$ cat src/rtl/reg_file_pkg.sv
// rtl/reg_file_pkg.sv - shared widths, opcodes and FSM state type for the register-file access controller
package reg_file_pkg;

  localparam int DATA_W = 8;
  localparam int ADDR_W = 3;

  localparam logic [7:0] OP_LOADI = 8'h00;
  localparam logic [7:0] OP_MOV   = 8'h01;
  localparam logic [7:0] OP_ADD   = 8'h02;
  localparam logic [7:0] OP_SUB   = 8'h03;
  localparam logic [7:0] OP_AND   = 8'h04;
  localparam logic [7:0] OP_OR    = 8'h05;

  typedef enum logic [2:0] {
    S_IDLE  = 3'd0,
    S_READ  = 3'd1,
    S_WAIT  = 3'd2,
    S_EXEC  = 3'd3,
    S_WRITE = 3'd4
  } state_t;

  function automatic logic is_legal_op(input logic [7:0] op);
    return (op <= OP_OR);
  endfunction

endpackage

$ cat src/rtl/reg_file_access_ctrl_if.sv
// rtl/reg_file_access_ctrl_if.sv - instruction handshake, register-file port set and status signals
interface reg_file_access_ctrl_if #(
  parameter int DATA_W = reg_file_pkg::DATA_W,
  parameter int ADDR_W = reg_file_pkg::ADDR_W
);

  logic [31:0]       INSTR;
  logic              INSTR_VALID;
  logic              INSTR_READY;
  logic [ADDR_W-1:0] READREG1;
  logic [ADDR_W-1:0] READREG2;
  logic [DATA_W-1:0] REGOUT1;
  logic [DATA_W-1:0] REGOUT2;
  logic [ADDR_W-1:0] WRITEREG;
  logic [DATA_W-1:0] WRITEDATA;
  logic              WRITEENABLE;
  logic [DATA_W-1:0] RESULT;
  logic              DONE;
  logic              ERR;

  // master is the controller; slave is the fetch stage plus register file side
  modport master (
    input  INSTR, INSTR_VALID, REGOUT1, REGOUT2,
    output INSTR_READY, READREG1, READREG2, WRITEREG, WRITEDATA,
           WRITEENABLE, RESULT, DONE, ERR
  );

  modport slave (
    output INSTR, INSTR_VALID, REGOUT1, REGOUT2,
    input  INSTR_READY, READREG1, READREG2, WRITEREG, WRITEDATA,
           WRITEENABLE, RESULT, DONE, ERR
  );

endinterface

$ cat src/rtl/reg_alu_op.sv
// rtl/reg_alu_op.sv - combinational opcode/operand to result mapping, arithmetic wraps modulo 2^DATA_W
module reg_alu_op
  import reg_file_pkg::*;
#(
  parameter int DATA_W = 8
) (
  input  logic [7:0]        op,
  input  logic [DATA_W-1:0] opa,
  input  logic [DATA_W-1:0] opb,
  input  logic [7:0]        imm,
  output logic [DATA_W-1:0] result
);

  always_comb begin
    result = '0;
    case (op)
      OP_LOADI: result = DATA_W'(imm);
      OP_MOV:   result = opb;
      OP_ADD:   result = opa + opb;
      OP_SUB:   result = opa - opb;
      OP_AND:   result = opa & opb;
      OP_OR:    result = opa | opb;
      default:  result = '0;
    endcase
  end

endmodule

$ cat src/rtl/reg_file_access_ctrl.sv
// rtl/reg_file_access_ctrl.sv - accepts one instruction, reads operands, computes and writes back the result
module reg_file_access_ctrl
  import reg_file_pkg::*;
#(
  parameter int DATA_W    = reg_file_pkg::DATA_W,
  parameter int ADDR_W    = reg_file_pkg::ADDR_W,
  parameter int READ_WAIT = 1
) (
  input  logic                   CLK,
  input  logic                   RESET_N,
  reg_file_access_ctrl_if.master bus
);

  localparam int CNT_W = (READ_WAIT > 1) ? $clog2(READ_WAIT) : 1;

  state_t            state;
  logic [CNT_W-1:0]  wait_cnt;
  logic [7:0]        op_q;
  logic [7:0]        imm_q;
  logic [ADDR_W-1:0] dest_q;
  logic [DATA_W-1:0] opa_q;
  logic [DATA_W-1:0] opb_q;
  logic [DATA_W-1:0] alu_result;

  logic              ready_q;
  logic [ADDR_W-1:0] readreg1_q;
  logic [ADDR_W-1:0] readreg2_q;
  logic [ADDR_W-1:0] writereg_q;
  logic [DATA_W-1:0] writedata_q;
  logic              we_q;
  logic [DATA_W-1:0] result_q;
  logic              done_q;
  logic              err_q;

  logic [7:0] instr_op;
  logic       unused_instr_bits;

  assign instr_op          = bus.INSTR[31:24];
  assign unused_instr_bits = ^{bus.INSTR[23:19], bus.INSTR[15:11]};

  reg_alu_op #(.DATA_W(DATA_W)) u_alu (
    .op     (op_q),
    .opa    (opa_q),
    .opb    (opb_q),
    .imm    (imm_q),
    .result (alu_result)
  );

  always_ff @(posedge CLK or negedge RESET_N) begin
    if (!RESET_N) begin
      state       <= S_IDLE;
      wait_cnt    <= '0;
      op_q        <= '0;
      imm_q       <= '0;
      dest_q      <= '0;
      opa_q       <= '0;
      opb_q       <= '0;
      ready_q     <= 1'b0;
      readreg1_q  <= '0;
      readreg2_q  <= '0;
      writereg_q  <= '0;
      writedata_q <= '0;
      we_q        <= 1'b0;
      result_q    <= '0;
      done_q      <= 1'b0;
      err_q       <= 1'b0;
    end else begin
      we_q   <= 1'b0;
      done_q <= 1'b0;
      err_q  <= 1'b0;
      case (state)
        S_IDLE: begin
          ready_q <= 1'b1;
          if (bus.INSTR_VALID && ready_q) begin
            op_q   <= instr_op;
            imm_q  <= bus.INSTR[7:0];
            dest_q <= bus.INSTR[16 +: ADDR_W];
            if (!is_legal_op(instr_op)) begin
              err_q <= 1'b1;
            end else if (instr_op == OP_LOADI) begin
              ready_q <= 1'b0;
              state   <= S_EXEC;
            end else begin
              // Addresses are registered on acceptance so they are on the port throughout READ.
              ready_q    <= 1'b0;
              readreg1_q <= bus.INSTR[8 +: ADDR_W];
              readreg2_q <= bus.INSTR[0 +: ADDR_W];
              state      <= S_READ;
            end
          end
        end
        S_READ: begin
          wait_cnt <= CNT_W'(READ_WAIT - 1);
          state    <= S_WAIT;
        end
        S_WAIT: begin
          if (wait_cnt == '0) begin
            opa_q <= bus.REGOUT1;
            opb_q <= bus.REGOUT2;
            state <= S_EXEC;
          end else begin
            wait_cnt <= wait_cnt - 1'b1;
          end
        end
        S_EXEC: begin
          // Write strobe and result are registered here so they are visible for the whole WRITE cycle.
          we_q        <= 1'b1;
          done_q      <= 1'b1;
          writereg_q  <= dest_q;
          writedata_q <= alu_result;
          result_q    <= alu_result;
          state       <= S_WRITE;
        end
        S_WRITE: begin
          ready_q <= 1'b1;
          state   <= S_IDLE;
        end
        default: begin
          ready_q <= 1'b0;
          state   <= S_IDLE;
        end
      endcase
    end
  end

  assign bus.INSTR_READY = ready_q;
  assign bus.READREG1    = readreg1_q;
  assign bus.READREG2    = readreg2_q;
  assign bus.WRITEREG    = writereg_q;
  assign bus.WRITEDATA   = writedata_q;
  assign bus.WRITEENABLE = we_q;
  assign bus.RESULT      = result_q;
  assign bus.DONE        = done_q;
  assign bus.ERR         = err_q;

endmodule
$ cat src/flat_wrapper.sv
// flat-port wrapper written by rule: the top's interface ports become plain ports
module reg_file_access_ctrl_flat import reg_file_pkg::*;
#(
  parameter int DATA_W    = reg_file_pkg::DATA_W,
  parameter int ADDR_W    = reg_file_pkg::ADDR_W,
  parameter int READ_WAIT = 1
)
  (CLK, RESET_N, bus_INSTR, bus_INSTR_VALID, bus_REGOUT1, bus_REGOUT2, bus_INSTR_READY, bus_READREG1, bus_READREG2, bus_WRITEREG, bus_WRITEDATA, bus_WRITEENABLE, bus_RESULT, bus_DONE, bus_ERR);
  reg_file_access_ctrl_if #(.DATA_W(DATA_W), .ADDR_W(ADDR_W)) bus_i ();
  input  logic CLK;
  input  logic RESET_N;
  input wire logic [$bits(bus_i.INSTR)-1:0] bus_INSTR;
  input wire logic [$bits(bus_i.INSTR_VALID)-1:0] bus_INSTR_VALID;
  input wire logic [$bits(bus_i.REGOUT1)-1:0] bus_REGOUT1;
  input wire logic [$bits(bus_i.REGOUT2)-1:0] bus_REGOUT2;
  output wire logic [$bits(bus_i.INSTR_READY)-1:0] bus_INSTR_READY;
  output wire logic [$bits(bus_i.READREG1)-1:0] bus_READREG1;
  output wire logic [$bits(bus_i.READREG2)-1:0] bus_READREG2;
  output wire logic [$bits(bus_i.WRITEREG)-1:0] bus_WRITEREG;
  output wire logic [$bits(bus_i.WRITEDATA)-1:0] bus_WRITEDATA;
  output wire logic [$bits(bus_i.WRITEENABLE)-1:0] bus_WRITEENABLE;
  output wire logic [$bits(bus_i.RESULT)-1:0] bus_RESULT;
  output wire logic [$bits(bus_i.DONE)-1:0] bus_DONE;
  output wire logic [$bits(bus_i.ERR)-1:0] bus_ERR;
  assign bus_i.INSTR = bus_INSTR;
  assign bus_i.INSTR_VALID = bus_INSTR_VALID;
  assign bus_i.REGOUT1 = bus_REGOUT1;
  assign bus_i.REGOUT2 = bus_REGOUT2;
  assign bus_INSTR_READY = bus_i.INSTR_READY;
  assign bus_READREG1 = bus_i.READREG1;
  assign bus_READREG2 = bus_i.READREG2;
  assign bus_WRITEREG = bus_i.WRITEREG;
  assign bus_WRITEDATA = bus_i.WRITEDATA;
  assign bus_WRITEENABLE = bus_i.WRITEENABLE;
  assign bus_RESULT = bus_i.RESULT;
  assign bus_DONE = bus_i.DONE;
  assign bus_ERR = bus_i.ERR;
  reg_file_access_ctrl #(.DATA_W(DATA_W), .ADDR_W(ADDR_W), .READ_WAIT(READ_WAIT)) u_core (.CLK(CLK), .RESET_N(RESET_N), .bus(bus_i));
endmodule
$ cat config.mk
export PLATFORM = asap7
export DESIGN_NAME = reg_file_access_ctrl_flat
export DESIGN_NICKNAME = d
export VERILOG_FILES = /design/src/rtl/reg_file_pkg.sv /design/src/rtl/reg_file_access_ctrl_if.sv /design/src/rtl/reg_alu_op.sv /design/src/rtl/reg_file_access_ctrl.sv /design/src/flat_wrapper.sv
export SDC_FILE = /design/constraint.sdc
export NUM_CORES = 1
export LEC_CHECK = 0
export ABC_AREA = 1
export BUFFER_PORTS_ARGS = -buffer_cell BUFx2_ASAP7_75t_R
export CORE_MARGIN = 1.5
export CORE_UTILIZATION = 51
export CORNER = WC
export CTS_CLUSTER_DIAMETER = 25
export CTS_CLUSTER_SIZE = 20
export DETAILED_ROUTE_END_ITERATION = 7
export GPL_TIMING_DRIVEN = 0
export HOLD_SLACK_MARGIN = 6.0
export PLACE_DENSITY_LB_ADDON = 0.1
export SLEW_MARGIN = 10
export SYNTH_ARGS = -nofsm -noshare
export SYNTH_HDL_FRONTEND = slang
export SYNTH_SLANG_ARGS = --single-unit
$ cat constraint.sdc
# times in ps, capacitances in fF
create_clock -name CLK -period 457 [get_ports CLK]
set_input_delay 45.7 -clock CLK [delete_from_list [all_inputs] [get_ports CLK]]
set_output_delay 45.7 -clock CLK [all_outputs]
set_load 2 [all_outputs]
==> key figures, run 1 <==
Outcome
  • Status: complete, but fails checks
  • Failing checks: setup timing

Die
  • Total core area: slightly above 100 um^2
  • Site Rows: 37
  • Boundary Pins: 80
  • Initial Utilization: ~53%
  • Die area: about 180 um^2
  • Die Width: roughly 13 um
  • Die Y: 13.4 um

Route
  • WL final: approximately 1200 um
  • DRT Pass-1 Iters: 4
  • Vias per cell: 5.88
  • Vias: about 4.4k
  • Final ANT Viol Nets: 0
  • Iter 0 DRT Violations: 73
  • DRC errors left: 0
  • Wire per inst: between 1.5 and 2 um

Placement
  • Placed cells: just over 600
  • Placer Congestion: between 0.5 and 0.6
  • DP HPWL: ~900 um
  • Port Buffers: 69

STA
  • Hold Fails Final Rpt: 0
  • Slew headroom: 49.6%
  • FMAX: about 1900 MHz
  • Finish-stage setup viols: 8
  • Tightest Pin Transition: between 150 and 200 ps
  • Slew Limit Fails: 0
  • Crit share post-route: 113%
  • WHS: between 20 and 25 ps
  • RSZ-0062 raised after global routing: yes
  • Setup Skew: around 8.6 ps
  • Fin crit period: just over 500 ps
  • Final setup margin: -60.8 ps
  • Total Neg Setup Slack: -371 ps

Logic synthesis
  • Sequential cell area fraction in the yosys report: between 40% and 50%
  • Cell Area, Synth: between 50 and 60 um^2
  • Post-synthesis xor/xnor area fraction: under 10%
  • Adder-cell area share of the yosys netlist: less than 1%
  • Mean Syn Cell Area: about 0.13 um^2
  • Count of cell types in the netlist: 30
  • Post-synthesis cell count: 421
  • Post-synth top flop: DFFASRHQNx1
  • Ys async rst share: 100%
  • Ys Warns: 1
  • Compound-Gate Fraction of Synth Area: 23.5%
  • Simple-gate portion of the synthesized area: between 20 and 30%
  • Synthesized flop and latch total: between 50 and 60
  • Largest family of logic cells by synthesized area: simple AND/OR/NAND/NOR gates

Worst setup path
  • Reg2Reg Setup Slack: -61 ps
  • Setup crit end: u_core.bus.WRITEDATA[7]
  • Crit path from: u_core.op_q[3]
  • Worst setup SP type: flop
  • R2r startpoint: u_core.op_q[3]
  • RR Endpoint: u_core.bus.WRITEDATA[7]
  • Worst Reg-to-Reg Cells: 14
  • Crit path DAT: 583 ps
  • Critical path class: flop to flop
  • WP data required: 523 ps
  • Crit-path max FO: 6
  • Setup crit end kind: flop

Clock network
  • Clock transition at the registers of the reported paths: 51 ps
  • H-tree levels: 3
  • Total CTS buffers: 9
  • CTS tree: built
  • Clock Tree Buf Depth: 2
  • Clk Latency, worst-skew pair: 96 ps
  • Sink Count: 58
  • Clk root buf: BUFx2

Run
  • Max_cap viols: 0

Power and ir drop
  • Pwr Density: approximately 3500 mW/mm^2
  • Leak: ~890 nW
  • Worst vdd ir: 2.86 mV
  • Pwr Total: approximately 0.27 mW

Finish
  • Final nets: 722
  • Sequential Area: approximately 22 um^2
  • Fillcell total: ~570
  • Share of layout cells above drive strength 1: between 40 and 50%
  • Non-filler instance count after layout: ~750
  • Area delta synth->final: 36.8%
  • Multi-input gate area: about 28 um^2
  • Antenna Cells: 0

Hold path
  • Hold Path Class: input port to flop

Global route
  • Vias in the first global route: 4338
  • Total GRT Usage: about 8.5%
  • Global route overflow: 0
  • First-pass GRT wire length: just under 2000 um
  • Largest net degree at the start of global routing: 23
==> per-stage QoR <==
| stage | cell area, um^2 | utilization [%] | setup WS, ps |
|---|---|---|---|
| 2_1_floorplan | 57.3 | - | -59.2 |
| 3_3_place_gp | 64.5 | 62.6 | -90.8 |
| 3_5_place_dp | 65.0 | 63.1 | -96.9 |
| 4_1_cts | 74.3 | 72.1 | -60.7 |
| 5_1_grt | 74.9 | 72.7 | -87.4 |
| 6_report | 74.9 | 72.7 | -60.8 |
==> worst min-delay path by stage <==
stage                             from                      end  slack, ps  depth (start not counted)
after floorplan                RESET_N           u_core.bus.ERR         17                          0
after global placement    bus_INSTR[8]   u_core.bus.READREG1[0]         82                          2
after detailed placement       RESET_N          u_core.opa_q[3]         60                          1
after CTS                      RESET_N  u_core.bus.WRITEDATA[2]          9                          4
after global routing      bus_INSTR[9]   u_core.bus.READREG1[1]         11                          4
final                     bus_INSTR[8]   u_core.bus.READREG1[0]         23                          4
==> cell families after synthesis <==
kind of cell / Yosys count
adders and majority gates: 1
buffers and inverters: 93
and+or+nand+nor: 142
xor gates and xnor gates: 4
DFF: 58
other: 1
AOI/OAI and AO/OA: 122
==> cell usage after synthesis (7+ instances only) <==
master / n / area, um^2
DFFASRHQNx1: 58 / 22.0
BUFx2: 21 / 1.53
OAI21x1: 19 / 2.22
OA21x2: 25 / 2.55
INVx1: 63 / 2.76
AOI21x1: 21 / 2.45
AO21x1: 44 / 3.85
NOR2x1: 52 / 4.55
NAND2x2: 7 / 1.02
AND3x1: 14 / 1.22
NAND2x1: 44 / 3.85
AND2x2: 8 / 0.700
==> flip-flops by register name, summed over array words and instances, names as in the netlist <==
signal                  flops
u_core.op_q                 8
u_core.state                3
u_core.bus.WRITEENABLE      1
u_core.bus.INSTR_READY      1
u_core.bus.WRITEREG         3
u_core.bus.WRITEDATA        8
u_core.dest_q               3
u_core.opb_q                8
u_core.bus.READREG2         3
u_core.imm_q                8
u_core.bus.READREG1         3
u_core.bus.ERR              1
u_core.opa_q                8
==> cell usage in the layout (no fill, tap or decap), drive strengths merged <==
cell type / netlist / final
OR2: 1 / 1
AOI21: 21 / 21
AO32: 1 / 1
NAND2: 51 / 51
OR3: 2 / 2
NOR3: 4 / 4
OAI21: 19 / 19
AOI22: 4 / 4
NOR2: 57 / 57
OA21: 25 / 25
AOI211: 2 / 2
AND3: 14 / 14
TIEHI: 1 / 58
DFFASRHQN: 58 / 58
XOR2: 4 / 4
AND2: 8 / 8
OA211: 5 / 5
OA22: 1 / 1
BUF: 24 / 218
FA: 1 / 1
AO21: 44 / 44
NAND3: 5 / 5
INV: 69 / 72
==> where the power goes <==
group	switching (mW)	total, mW	internal, mW
registers	0.00679	0.0962	0.0893
logic	0.0445	0.0865	0.0413
clock network	0.0446	0.0829	0.0383
total	0.0959	0.266	0.169
==> worst max-delay path: stages, from the launching register on <==
cell,delay [ps]
DFFASRHQNx1,122
NAND2x2,41
INVx2,24
NAND2x2,25
NOR2x2,33
NAND2x1,26
AOI21x1,30
BUFx3,38
AOI21x1,27
NAND2x1,21
OAI21x1,31
INVx2,16
NAND2x1,18
NAND2x1,17
AOI21x1,17
==> per-layer routing <==
metal / vias to the layer above / GRT usage [%] / routed length [um]
M6: 0 / 0 / 0
M3: 275 / 17.7 / 586
M5: 0 / 2.67 / 50
M4: 49 / 2.99 / 117
M2: 2312 / 18.0 / 432
M7: - / 0 / 0
M1: 1769 / - / -
==> area by class of cell <==
cell class	count	share of cell area (%)
plain buffers	24	2.78
clock buffers	13	1.71
clock inverters	3	0.331
inverters	69	4.22
multi-input cells	269	37.0
flip-flops and latches	58	29.4
well taps	74	2.88
tie cells	58	3.39
repair buffers	181	18.3
==> repair_timing <==
action                     in CTS  in global routing
setup buffers                  23                  8
hold buffers                   79                  1
gates resized for setup         9                  1
cloned                          0                  0
setup endpoints to repair       8                  8
hold endpoints to repair       97                 30
pin swaps                      12                 12
No activity file was read; power rests on OpenSTA's default activity.
==> run 2: changes to the inputs <==
SKIP_CTS_REPAIR_TIMING = 1   (was unset)
==> run 2 against run 1 <==
Compared with the run above:
- via count fell by 2.0%
- the run still ends with setup timing unresolved
- critical path type unchanged
- highest routed layer unchanged
- utilization fell by 0.69 points
- critical path depth unchanged
- fmax is 4.9% lower
- largest power group unchanged
==> key figures, run 2 (synthesized netlist as in run 1, its figures left out) <==
Worst setup path
  • CP top delay family: simple AND/OR/NAND/NOR gates
  • Worst Reg-to-Reg Cells: 14 (unchanged)
  • R2r startpoint: u_core.op_q[1]
  • Worst path bufs/invs: 3 (unchanged)
  • Setup crit end kind: flop
  • CP max stage delay: 130 ps (+9 ps)
  • Crit-path max FO: 8 (+2)
  • Worst-path cell with the longest stage delay: DFFASRHQNx1
  • RR Endpoint: u_core.bus.WRITEDATA[6]
  • Reg2Reg Setup Slack: -87 ps (-26 ps)
  • Crit path from: u_core.op_q[1]
  • WP data required: 524 ps (about the same)
  • Worst setup SP type: flop
  • Critical Path, Cell by Cell: INVx3 -> NAND2x2 -> NOR2x2 -> NAND2x2 -> BUFx12f -> OAI21x1 -> FAx1 -> NAND3x1 -> NOR2x1 -> OAI21x1 -> INVx1 -> NAND2x1 -> NAND2x1 -> AOI21x1
  • Crit path DAT: 611 ps (+28 ps)
  • Setup crit end: u_core.bus.WRITEDATA[6]
  • Crit. path cell count: 14 (unchanged)
  • Critical path class: flop to flop

Route
  • Vias per cell: 5.82 (-1.0%)
  • Wire per inst: 1.55 um (-2.0%)
  • M4 wire len: 114 um (-2.6%)
  • M3 routed WL: 565 um (-3.6%)
  • DRC errors left: 0 (unchanged)
  • Vias: 4319 (-2.0%)
  • M2 WL: 427 um (-1.2%)
  • Final ANT Viol Nets: 0 (unchanged)
  • Iter 0 DRT Violations: 57 (-22%)
  • DRT Pass-1 Iters: 4 (unchanged)
  • WL final: 1150 um (-2.9%)

STA
  • Hold Fails Final Rpt: 0 (unchanged)
  • Slew Limit Fails: 0 (unchanged)
  • Crit share post-route: 119% (+5.8 points)
  • FMAX: 1840 MHz (-4.9%)
  • Slew headroom: 49.8% (+0.17 points)
  • Fin crit period: 544 ps (+26.5 ps)
  • Final setup margin: -87.3 ps (-26.5 ps)
  • RSZ-0062 raised after global routing: yes
  • Setup Skew: 8.81 ps (+0.256 ps)
  • Finish-stage setup viols: 8 (unchanged)
  • Tightest Pin Transition: 161 ps (-0.541 ps)

Placement
  • Port Buffers: 69 (unchanged)
  • Placer Congestion: 0.551 (unchanged)
  • Placed cells: 623 (unchanged)
  • Placed cell area: 65.0 um^2 (unchanged)
  • DP HPWL: 879 um (unchanged)

Finish
  • Multi-input gate area: 27.6 um^2 (-0.63%)
  • Design Area, Final: 74.2 um^2 (-0.95%)
  • Most frequent cells in the layout: BUFx2, INVx1, DFFASRHQNx1, TIEHIx1, NOR2x1
  • Final nets: 715 (-0.97%)
  • Fillcell total: 577 (+0.52%)
  • Sequential Area: 22.0 um^2 (unchanged)
  • Share of layout cells above drive strength 1: 41.8% (-0.90 points)
  • Area delta synth->final: 35.5%
  • Non-filler instance count after layout: 742 (-0.93%)
  • Antenna Cells: 0 (unchanged)
  • Fin util: 72.0% (-0.69 points)
  • Most common cell after layout, fill and taps aside: BUFx2

Clock network
  • Clock Tree Buf Depth: 2 (unchanged)
  • Total CTS buffers: 9 (unchanged)
  • H-tree levels: 3 (unchanged)
  • Clk root buf: BUFx2
  • Clock transition at the registers of the reported paths: 51 ps (about the same)
  • CTS tree: built
  • Sink Count: 58 (unchanged)
  • Clk Latency, worst-skew pair: 96 ps (about the same)

Power and ir drop
  • Pwr Total: 0.263 mW (-0.85%)
  • Clock share of power: 31.6% (+0.4 points)
  • Leak: 871 nW (-1.6%)
  • Worst vdd ir: 2.84 mV (-0.87%)
  • Internal power: 0.167 mW (-0.91%)
  • Sw Ratio: 36.1% (+0.045 points)
  • Psw: 0.0952 mW (-0.72%)
  • Flop pwr share: 36.8% (+0.6 points)
  • Pwr Density: 3550 mW/mm^2 (+0.11%)
  • Comb pwr share: 31.6% (-1.0 points)

Global route
  • Global route overflow: 0 (unchanged)
  • Total GRT Usage: 7.60% (-0.88 points)
  • Largest net degree at the start of global routing: 23 (unchanged)
  • First-pass GRT wire length: 1750 um (-11%)
  • Vias in the first global route: 3731 (-14%)

Die
  • Die area: 178 um^2 (unchanged)
  • Site Rows: 37 (unchanged)
  • Die Width: 13.4 um (unchanged)
  • Boundary Pins: 80 (unchanged)
  • Initial Utilization: 53.1% (unchanged)
  • Total core area: 103 um^2 (unchanged)
  • Die Y: 13.4 um (unchanged)

Hold path
  • Hold Path Class: input port to flop
  • Hold path cells: 4 (unchanged)
  • Hold_sp: bus_INSTR[8]

Outcome
  • Status: complete, but fails checks
  • Failing checks: setup timing

Run
  • Max_cap viols: 0 (unchanged)
==> run 2: area by class of cell <==
| class | instances | share of cell area [%] |
|---|---|---|
| clock inverter | 3 | 0.334 |
| inverter | 69 | 4.25 |
| clock buffer | 13 | 1.73 |
| timing repair buffer | 174 | 17.7 |
| tie | 58 | 3.42 |
| multi-input combinational | 269 | 37.2 |
| tap | 74 | 2.91 |
| buffer | 24 | 2.81 |
| sequential | 58 | 29.6 |
==> run 2: through the flow <==
| stage | hold WS (ps) | setup TNS [ps] | setup WS (ps) |
|---|---|---|---|
| 3_5_place_dp | 60.4 | -510 | -96.9 |
| 6_report | 22.9 | -472 | -87.3 |
| 5_1_grt | 10.8 | -657 | -115 |
| 3_3_place_gp | 82.1 | -459 | -90.8 |
| 4_1_cts | -57.8 | -566 | -106 |
| 2_1_floorplan | 17.5 | -244 | -59.2 |
==> run 2: tightest hold or removal path, cell delays in order <==
cell and delay (ps):
BUFx2 23, BUFx2 26, BUFx2 26, AO21x1 30
==> run 2: worst min path at each step <==
stage | endpoint | slack [ps]
after floorplan | u_core.bus.ERR | 17
after global placement | u_core.bus.READREG1[0] | 82
after detailed placement | u_core.opa_q[3] | 60
after CTS | u_core.opa_q[6] | -58
after global routing | u_core.bus.READREG1[1] | 11
final | u_core.bus.READREG1[0] | 23
==> run 2: power groups by stage <==
| stage | Combinational, mW | Clock (mW) | Sequential, mW |
|---|---|---|---|
| global placement | 0.0678 | 0 | 0.0994 |
| floorplan | 0.0539 | 0 | 0.0984 |
| global route | 0.0883 | 0.0890 | 0.0974 |
| CTS | 0.0702 | 0.0844 | 0.0971 |
| detailed placement | 0.0700 | 0 | 0.0996 |
| finish | 0.0832 | 0.0833 | 0.0968 |
==> run 2: metal layers <==
metal	up-vias	share of wire, %	GRT usage (%)
M7	-	0	0
M6	0	0	0
M5	0	4.0	2.67
M4	44	9.9	2.91
M3	232	49	14.7
M2	2288	37	17.0
M1	1755	-	-
==> run 3: changes to the inputs <==
CORE_UTILIZATION = 57   (was 51)
clock period = 600 ps   (was 457 ps; I/O delays follow)
==> run 3 against run 2 <==
Compared with the run above:
- the flow now finishes without violations
- sequential share of layout area is 1.8 points higher
- cell count is 8.0% lower
- worst hold slack worse by 9.3 ps
- highest routed layer unchanged
- first-iteration DRC count is 26% lower
- clock power is 21% lower
- critical path type unchanged
- global-route usage is 0.23 points higher
- register-to-register slack better by 130 ps
- combinational power is 31% lower
- critical endpoint is now u_core.bus.WRITEDATA[4]
- via count is 4.1% lower
- clock-buffer cell count is 1 lower
==> key figures, run 3 (synthesized netlist as in run 1, its figures left out) <==
Die
  • Die area: 164 um^2 (-8.2%)
  • Total core area: 92.4 um^2 (-10%)
  • Die Width: 12.8 um (-4.2%)
  • Boundary Pins: 80 (unchanged)
  • Die Y: 12.8 um (-4.2%)
  • Initial Utilization: 59.3% (+6.1 points)
  • Site Rows: 35 (-5.4%)

STA
  • RSZ-0062 raised after global routing: no
  • Fin crit period: 560 ps (+15.2 ps)
  • Total Neg Setup Slack: 0 ps (+472 ps)
  • Finish-stage setup viols: 0 (-8)
  • Tightest Pin Transition: 160 ps (-0.991 ps)
  • Slew headroom: 50.1% (+0.31 points)
  • Hold Fails Final Rpt: 0 (unchanged)
  • Crit share post-route: 93.3% (-26 points)
  • FMAX: 1790 MHz (-2.7%)
  • Slew Limit Fails: 0 (unchanged)
  • Setup Skew: 9.01 ps (+0.205 ps)

Clock network
  • H-tree levels: 3 (unchanged)
  • CTS tree: built
  • Sink Count: 58 (unchanged)
  • Total CTS buffers: 9 (unchanged)
  • Clk Latency, worst-skew pair: 94 ps (-2 ps)
  • Clock Tree Buf Depth: 2 (unchanged)
  • Clock transition at the registers of the reported paths: 55 ps (+4 ps)
  • Clk root buf: BUFx2

Worst setup path
  • Reg2Reg Setup Slack: 40 ps (+128 ps)
  • Worst setup SP type: flop
  • Crit path DAT: 624 ps (+13 ps)
  • Worst Reg-to-Reg Cells: 13 (-1)
  • WP data required: 665 ps (+141 ps)
  • R2r startpoint: u_core.op_q[1]
  • Setup crit end kind: flop
  • RR Endpoint: u_core.bus.WRITEDATA[4]
  • Critical path class: flop to flop
  • Crit-path max FO: 10 (+2)

Hold path
  • Hold Path Class: input port to flop
  • Hold path cells: 3 (-1)
  • Hold_sp: bus_INSTR[2]
  • Sink of the worst hold path: u_core.bus.READREG2[2]

Finish
  • Share of layout cells above drive strength 1: 35.9% (-5.9 points)
  • Sequential Area: 22.0 um^2 (unchanged)
  • Design Area, Final: 70.0 um^2 (-5.7%)
  • Final nets: 660 (-7.7%)
  • Area delta synth->final: 27.8%
  • Fillcell total: 486 (-16%)
  • Multi-input gate area: 27.5 um^2 (-0.32%)
  • Fin util: 75.7% (+3.7 points)
  • Most frequent cells in the layout: BUFx2, INVx1, DFFASRHQNx1, TIEHIx1, NOR2x1
  • Antenna Cells: 0 (unchanged)
  • Most common cell after layout, fill and taps aside: BUFx2

Route
  • Vias: 4144 (-4.1%)
  • Iter 0 DRT Violations: 42 (-26%)
  • Wire per inst: 1.57 um (+0.91%)
  • DRC errors left: 0 (unchanged)
  • Vias per cell: 6.07 (+4.2%)
  • DRT Pass-1 Iters: 4 (unchanged)
  • Final ANT Viol Nets: 0 (unchanged)
  • WL final: 1070 um (-7.1%)

Placement
  • DP HPWL: 852 um (-3.1%)
  • Placer Congestion: 0.534 (-3.0%)
  • Port Buffers: 69 (unchanged)
  • Placed cell area: 64.8 um^2 (-0.27%)

Global route
  • First-pass GRT wire length: 1700 um (-3.3%)
  • Global route overflow: 0 (unchanged)
  • Vias in the first global route: 3645 (-2.3%)
  • Total GRT Usage: 7.83% (+0.23 points)
  • Largest net degree at the start of global routing: 25 (+8.7%)

Power and ir drop
  • Leak: 803 nW (-7.8%)
  • Pwr Total: 0.197 mW (-25%)
  • Worst vdd ir: 1.26 mV (-56%)
  • Pwr Density: 2820 mW/mm^2 (-21%)

Run
  • Max_cap viols: 0 (unchanged)

Outcome
  • Status: finished clean
-- run 3: cell count changes in the layout (fill, tap and decap cells not counted), moves of 2 or more --
cell	delta
AND3x2	-2
INVx3	-2
AND3x1	+2
BUFx2	-54
INVx4	+3
-- run 3: worst max-delay path by stage --
| stage | depth (start not counted) | endpoint | from |
|---|---|---|---|
| final | 13 | u_core.bus.WRITEDATA[4] | u_core.op_q[1] |
| after global routing | 14 | u_core.bus.WRITEDATA[6] | u_core.op_q[1] |
| after CTS | 14 | u_core.bus.WRITEDATA[7] | u_core.op_q[3] |
| after detailed placement | 14 | u_core.bus.WRITEDATA[7] | u_core.op_q[3] |
| after global placement | 14 | u_core.bus.WRITEDATA[7] | u_core.op_q[3] |
| after floorplan | 14 | u_core.bus.WRITEDATA[6] | u_core.op_q[1] |
-- run 3: area by class of cell --
| type | instances | area share [%] |
|---|---|---|
| Buffer | 24 | 2.98 |
| Clock buffer | 12 | 1.77 |
| Clock inverter | 4 | 0.542 |
| Inverter | 69 | 4.48 |
| Multi-Input combinational cell | 269 | 39.3 |
| Sequential cell | 58 | 31.4 |
| Tap cell | 70 | 2.92 |
| Tie cell | 58 | 3.63 |
| Timing Repair Buffer | 119 | 13.0 |
-- run 3: metal layers --
metal | track usage [%] | up-vias | wire [um]
M6 | 0 | 0 | 0
M5 | 2.16 | 0 | 37
M7 | 0 | - | 0
M3 | 15.3 | 235 | 520
M1 | - | 1645 | -
M2 | 18.2 | 2222 | 407
M4 | 2.66 | 42 | 105
-- run 3: stage by stage --
step	hold WS, ps	std cells	worst slack, ps
floorplan	31.8	478	80.2
global placement	83.6	617	53.8
detailed placement	71.2	619	47.5
CTS	-42.5	635	38.8
global route	7.49	683	14.8
finish	13.6	683	40.5
-- run 3: report_power, final --
| group | total (mW) | internal, mW | leakage, nW | switching [mW] |
|---|---|---|---|---|
| Sequential | 0.0738 | 0.0679 | 123 | 0.00573 |
| Clock | 0.0660 | 0.0301 | 26.6 | 0.0359 |
| Combinational | 0.0572 | 0.0259 | 654 | 0.0306 |
| Total | 0.197 | 0.124 | 803 | 0.0722 |
-- run 3: critical path, cell delays in order, from the launching register on --
cell and delay [ps]:
DFFASRHQNx1 134, INVx3 28, NAND2x2 19, NOR2x2 23, NAND2x2 25, BUFx12f 35, OAI21x1 34, FAx1 50
NAND3x1 48, NOR2x1 30, INVx1 24, AND3x1 41, OAI21x1 17, AOI21x1 21
